--- config.mk ---
export PLATFORM = asap7
export DESIGN_NAME = sample_row_writer
export DESIGN_NICKNAME = d
export VERILOG_FILES = /design/src/rtl/sample_row_writer_pkg.sv /design/src/rtl/row_prefetch_fifo.sv /design/src/rtl/sample_row_writer.sv
export SDC_FILE = /design/constraint.sdc
export NUM_CORES = 1
export LEC_CHECK = 0
export BUFFER_PORTS_ARGS = -buffer_cell BUFx2_ASAP7_75t_R
export CORE_MARGIN = 1.2
export CORE_UTILIZATION = 52
export CORNER = BC
export CTS_CLUSTER_SIZE = 12
export DETAILED_ROUTE_END_ITERATION = 16
export GPL_TIMING_DRIVEN = 0
export HOLD_SLACK_MARGIN = 10.0
export PLACE_DENSITY = 0.73
export SYNTH_ARGS = -nofsm -noshare
export SYNTH_HDL_FRONTEND = slang
export SYNTH_SLANG_ARGS = --single-unit
--- constraint.sdc ---
# times in ps, capacitances in fF
create_clock -name clk -period 290 [get_ports clk]
set_clock_uncertainty 20 [all_clocks]
set_input_delay 58 -clock clk [delete_from_list [all_inputs] [get_ports clk]]
set_output_delay 58 -clock clk [all_outputs]
set_load 2 [all_outputs]
--- src/rtl/sample_row_writer_pkg.sv ---
// Shared definitions for the flicker-fixer row writer: row geometry,
// default SDRAM burst size and the writer state encoding.
package sample_row_writer_pkg;

  localparam int ROW_WORDS         = 640;
  localparam int BURST_LEN_DEFAULT = 64;

  typedef enum logic [2:0] {
    IDLE,
    PREFETCH,
    REQ,
    STREAM,
    DONE
  } state_t;

endpackage

--- src/rtl/row_prefetch_fifo.sv ---
// Two-entry prefetch FIFO between the line-cache read pipeline and the
// SDRAM write stream. A push and a pop in the same cycle leave the
// occupancy unchanged, so one word per cycle can flow through it.
module row_prefetch_fifo #(
  parameter int DATA_W = 16
) (
  input  logic              clk,
  input  logic              reset_n,
  input  logic              i_push,
  input  logic [DATA_W-1:0] i_data,
  input  logic              i_pop,
  output logic [DATA_W-1:0] o_head,
  output logic [1:0]        o_count
);

  logic [DATA_W-1:0] r_mem [2];
  logic              r_wptr;
  logic              r_rptr;
  logic [1:0]        r_count;

  // Word storage; contents are only meaningful while counted as occupied.
  always_ff @(posedge clk) begin
    if (i_push) r_mem[r_wptr] <= i_data;
  end

  // Pointers and occupancy.
  always_ff @(posedge clk or negedge reset_n) begin
    if (!reset_n) begin
      r_wptr  <= 1'b0;
      r_rptr  <= 1'b0;
      r_count <= 2'd0;
    end else begin
      if (i_push) r_wptr <= ~r_wptr;
      if (i_pop)  r_rptr <= ~r_rptr;
      case ({i_push, i_pop})
        2'b10:   r_count <= r_count + 2'd1;
        2'b01:   r_count <= r_count - 2'd1;
        default: r_count <= r_count;
      endcase
    end
  end

  assign o_head  = r_mem[r_rptr];
  assign o_count = r_count;

endmodule

--- src/rtl/sample_row_writer.sv ---
// Copies one 640-word line-cache row into SDRAM as a sequence of write
// bursts. Requests arrive as a toggle handshake from the frame sampler;
// line-cache reads run ahead of the burst stream through a 2-entry FIFO.
// wb_req rises three clocks after the edge that accepts a request.
module sample_row_writer
  import sample_row_writer_pkg::*;
#(
  parameter int BURST_LEN = BURST_LEN_DEFAULT
) (
  input  logic        clk,
  input  logic        reset_n,
  input  logic        s_req,
  output logic        s_ack,
  input  logic        s_cache_row,
  input  logic [9:0]  s_sdram_row,
  output logic [10:0] rd_address,
  input  logic [15:0] rd_data,
  output logic        wb_req,
  input  logic        wb_gnt,
  output logic [19:0] wb_addr,
  output logic [15:0] wb_data,
  input  logic        wb_data_rd,
  output logic        row_overrun
);

  localparam logic [9:0] LP_ROW   = 10'(ROW_WORDS);
  localparam logic [9:0] LP_BURST = 10'(BURST_LEN);
  localparam logic [9:0] LP_LAST  = 10'(BURST_LEN - 1);

  state_t      r_state;
  state_t      w_next;
  logic        r_cache_row;
  logic [9:0]  r_sdram_row;
  logic [9:0]  r_rd_col;
  logic [9:0]  r_words_wr;
  logic [9:0]  r_wr_base;
  logic [9:0]  r_burst_pops;
  logic        r_inflight;
  logic        r_ack;
  logic        r_overrun;

  logic        w_accept;
  logic        w_active;
  logic        w_pop;
  logic        w_issue;
  logic        w_last_pop;
  logic [2:0]  w_occ_after;
  logic [1:0]  w_fifo_count;
  logic [15:0] w_fifo_head;

  assign w_accept   = (r_state == IDLE) && (s_req != r_ack);
  assign w_active   = (r_state == PREFETCH) || (r_state == REQ) || (r_state == STREAM);
  // A pop is only honoured inside a granted burst and never past its length.
  assign w_pop      = (r_state == STREAM) && wb_data_rd && (r_burst_pops < LP_BURST)
                      && (w_fifo_count != 2'd0);
  // Occupancy this cycle ends with: current - pop + the word arriving now.
  assign w_occ_after = {1'b0, w_fifo_count} - {2'b00, w_pop} + {2'b00, r_inflight};
  assign w_issue    = w_active && (w_occ_after < 3'd2) && (r_rd_col < LP_ROW);
  assign w_last_pop = w_pop && (r_burst_pops == LP_LAST);

  assign rd_address  = {r_cache_row, r_rd_col};
  assign wb_addr     = {r_sdram_row, r_wr_base};
  assign s_ack       = r_ack;
  assign row_overrun = r_overrun;

  row_prefetch_fifo #(
    .DATA_W (16)
  ) u_fifo (
    .clk     (clk),
    .reset_n (reset_n),
    .i_push  (r_inflight),
    .i_data  (rd_data),
    .i_pop   (w_pop),
    .o_head  (w_fifo_head),
    .o_count (w_fifo_count)
  );

  // State register; reset returns to IDLE immediately, even mid-burst.
  always_ff @(posedge clk or negedge reset_n) begin
    if (!reset_n) r_state <= IDLE;
    else          r_state <= w_next;
  end

  // Next-state decode and burst-side outputs.
  always_comb begin
    w_next  = r_state;
    wb_req  = 1'b0;
    wb_data = '0;
    case (r_state)
      IDLE:     if (w_accept) w_next = PREFETCH;
      PREFETCH: if (w_occ_after == 3'd2) w_next = REQ;
      REQ: begin
        wb_req = 1'b1;
        if (wb_gnt) w_next = STREAM;
      end
      STREAM: begin
        wb_data = w_fifo_head;
        if (w_last_pop) w_next = ((r_words_wr + 10'd1) == LP_ROW) ? DONE : REQ;
      end
      DONE:     w_next = IDLE;
      default:  w_next = IDLE;
    endcase
  end

  // Row latches, read/write counters and the read pipeline flag.
  always_ff @(posedge clk or negedge reset_n) begin
    if (!reset_n) begin
      r_cache_row  <= 1'b0;
      r_sdram_row  <= '0;
      r_rd_col     <= '0;
      r_words_wr   <= '0;
      r_wr_base    <= '0;
      r_burst_pops <= '0;
      r_inflight   <= 1'b0;
    end else begin
      r_inflight <= w_issue;
      if (w_accept) begin
        r_cache_row  <= s_cache_row;
        r_sdram_row  <= s_sdram_row;
        r_rd_col     <= '0;
        r_words_wr   <= '0;
        r_wr_base    <= '0;
        r_burst_pops <= '0;
      end else begin
        if (w_issue) r_rd_col <= r_rd_col + 10'd1;
        if (w_pop) begin
          r_words_wr <= r_words_wr + 10'd1;
          if (w_last_pop) begin
            r_burst_pops <= '0;
            r_wr_base    <= r_words_wr + 10'd1;
          end else begin
            r_burst_pops <= r_burst_pops + 10'd1;
          end
        end
      end
    end
  end

  // Handshake acknowledge and the sticky cache-row overrun flag.
  always_ff @(posedge clk or negedge reset_n) begin
    if (!reset_n) begin
      r_ack     <= 1'b0;
      r_overrun <= 1'b0;
    end else begin
      if (r_state == DONE) r_ack <= s_req;
      if ((r_state != IDLE) && (s_cache_row != r_cache_row)) r_overrun <= 1'b1;
    end
  end

endmodule

==> flow_summary.toml <==
[run_status]
status = "complete, no violations"

[clock_tree]
clock_latency_ps = 49
cts.path.max_buffers = 2
root_buffer = "BUFx4"
cts_tree = "built"
clkSinkCount = 93
htreeDepth = 3
path_clk_slew_ps = 21
cts_buffers = 9

[sta]
max_freq_mhz = 3580
setup_ws_ps = 10.9
final_hold_viol_count = 0
fin_crit_sh = 0.962
worst_pin_slew_ps = 216
setup_viol = 0
finalMaxSlewViolations = 0
tns_ps = 0
slew_headroom = 0.324
post-route-min-period_ps = 279
rsz0062_at_grt = "false"

[floorplanning]
initial_utilization = 0.537
dieHeight_um = 13.8
die_w_um = 13.8
io_pins = 82
row_count = 41
die_area_um2 = 189
placeableCoreArea_um2 = 125

[worst_setup_path]
crit_chain = "NOR2x1 -> AND2x4 -> BUFx3 -> OA211x2 -> BUFx2"
arrival_ps = 201
cpLargestDelayFamily = "flip-flops"
critPathLaunchType = "flop"
end_kind = "output port"
worst-path-buf-inv = 2
reg2reg_depth = 8
crit_required_ps = 212
crit_type = "flop to output port"
cp.depth = 5
worst_path_max_delay_cell = "DFFASRHQNx1"
cp_max_fo = 10
cpPeakStageDelay_ps = 48

[synth]
syn_area_per_cell_um2 = 0.138
async_reset_ff_frac = 0.656
ys_ff_latch = 93
netlist_area_um2 = 67.0
synth_cell_types = 31
yosysTopAreaCell = "DFFASRHQNx1"
yosys_most_used_dff = "DFFASRHQNx1"
yosys-top-cells-area = "DFFASRHQNx1 34%, DFFHQNx1 14%, AO21x1 7.2%"
synth_top_area_share = 0.345
yosysSeqAreaShare = 0.484
syn_inst = 485
synth_common_cells = "61 x DFFASRHQNx1, 61 x INVx1, 55 x AO21x1"
yosys_warnings = 1

[global_routing]
grt_max_degree = 62
grt_usage = 0.0862
grt_pass1_wl_um = 2170
overflow = 0
grt_pass1_vias = 4638

[route]
ant_nets = 0
routed_wl_um = 1310
drtIter0Drc = 111
wl_per_cell_um = 1.73
drc = 0
vias = 4930
avgViaCountPerCell = 6.51
dr.pass1.iters = 4

[min_path]
worstHoldPathType = "input port to flop"
min_path_cells = 3

[pwr]
peakVddDrop_mv = 16.9
power_density_nw_per_um2 = 29100
leakage_nw = 43.8

[final_layout]
n_fill_cell = 675
syn_to_final_growth_pct = 22.9
multiInputGateArea_um2 = 29.7
drive_gt1_frac = 0.357
fin_nets = 702
antenna_cells = 0
seq_area_um2 = 32.5

[flow_run]
maxCapViolations = 0

[placed_design]
dpl_worst_slack_ps = 14.2
post-dp-hpwl_um = 934
io_buffers = 81
gp_congestion = 0.556
## placed cells by master, fill, tap and decap left out, types with 3 or more instances in the layout
cell and n:
AND2x2 19, AND3x1 34, AND4x1 5, AO21x1 55
AOI21x1 4, BUFx2 134, BUFx3 6, BUFx4 10
DFFASRHQNx1 61, DFFHQNx1 32, INVx1 61, INVx3 3
NAND2x1 39, NOR2x1 43, OA211x2 23, OA21x2 14
OAI21x1 9, OR2x2 5, OR3x1 17, OR4x1 5
TIEHIx1 61, XNOR2x2 10, XOR2x2 7
## flip-flops by register name, indices dropped and copies added, names as in the netlist
name	count
s_ack	1
u_fifo.r_rptr	1
row_overrun	1
r_cache_row	1
u_fifo.r_mem	32
r_rd_col	10
u_fifo.o_count	2
r_wr_base	10
u_fifo.r_wptr	1
r_words_wr	10
r_inflight	1
r_sdram_row	10
r_burst_pops	10
r_state	3
## routing by layer
metal	up-vias	part of all wire	routed length (um)	global-route usage
M2	2680	0.39	508	0.201
M3	296	0.49	635	0.168
M7	-	0	0	0
M6	0	0	0	0
M1	1893	-	-	-
M4	61	0.086	113	0.0233
M5	0	0.040	52	0.0321
## power by group
| part | switching (W) | leakage, nW | internal, W |
|---|---|---|---|
| sequential | 0.000151 | 11.8 | 0.000750 |
| combinational | 0.000566 | 30.5 | 0.000620 |
| clock | 0.000170 | 1.51 | 0.000139 |
| total | 0.000886 | 43.8 | 0.00151 |
## metrics by stage
step                total power [W]  instances  hold WS, ps  cell area, um^2  utilization
global placement            0.00207        708         17.2             78.0        0.624
floorplan                   0.00184        545         15.9             69.7            -
detailed placement          0.00208        708         17.8             78.0        0.624
finish                      0.00240        757         13.3             82.4        0.659
global route                0.00248        757         10.1             82.4        0.659
CTS                         0.00240        752         10.3             82.0        0.656
## cell families after synthesis
| kind of cell | Yosys count | synth area share |
|---|---|---|
| xor+xnor | 17 | 0.0407 |
| other cells | 1 | 0.000652 |
| simple gates | 176 | 0.239 |
| flops | 93 | 0.484 |
| buf+inv | 90 | 0.0737 |
| compound gates | 108 | 0.162 |
## path summary, 6_finish.rpt
path | from | to | slack, ps
max | r_state[0]$_DFFE_PN0P_ | wb_data[6] | 11
min | rd_data[10] | u_fifo.r_mem[0][10]$_DFFE_PP_ | 13
max reg2reg | r_words_wr[0]$_DFFE_PN0P_ | r_words_wr[9]$_DFFE_PN0P_ | 20
min reg2reg | row_overrun$_DFFE_PN0P_ | row_overrun$_DFFE_PN0P_ | 17
max in group asynchronous | reset_n | u_fifo.r_wptr$_DFFE_PN0P_ | 179
min in group asynchronous | reset_n | r_wr_base[2]$_DFFE_PN0P_ | 19
## final cells by class
class,count,area share
Tap cell,82,0.0290
Sequential cell,93,0.394
Tie cell,61,0.0324
Buffer,28,0.0269
Multi-Input combinational cell,301,0.360
Inverter,61,0.0324
Timing Repair Buffer,115,0.103
Clock inverter,5,0.00496
Clock buffer,11,0.0177
## worst register-to-register path: cells and delay by family (launching register included)
family | cells | stage delay (ps)
XOR/XNOR | 1 | 27
AND/OR/NAND/NOR | 5 | 132
flip-flops | 1 | 43
buffers and inverters | 2 | 36
## what timing repair did
action,in CTS,in global routing
resized for setup,2,0
gates cloned,0,0
endpoints found under the hold margin,42,2
setup buffers,2,3
pin swaps,0,1
endpoints found under the setup margin,16,9
hold buffers,27,2
Note: power is estimated with default switching activity, not from simulation.
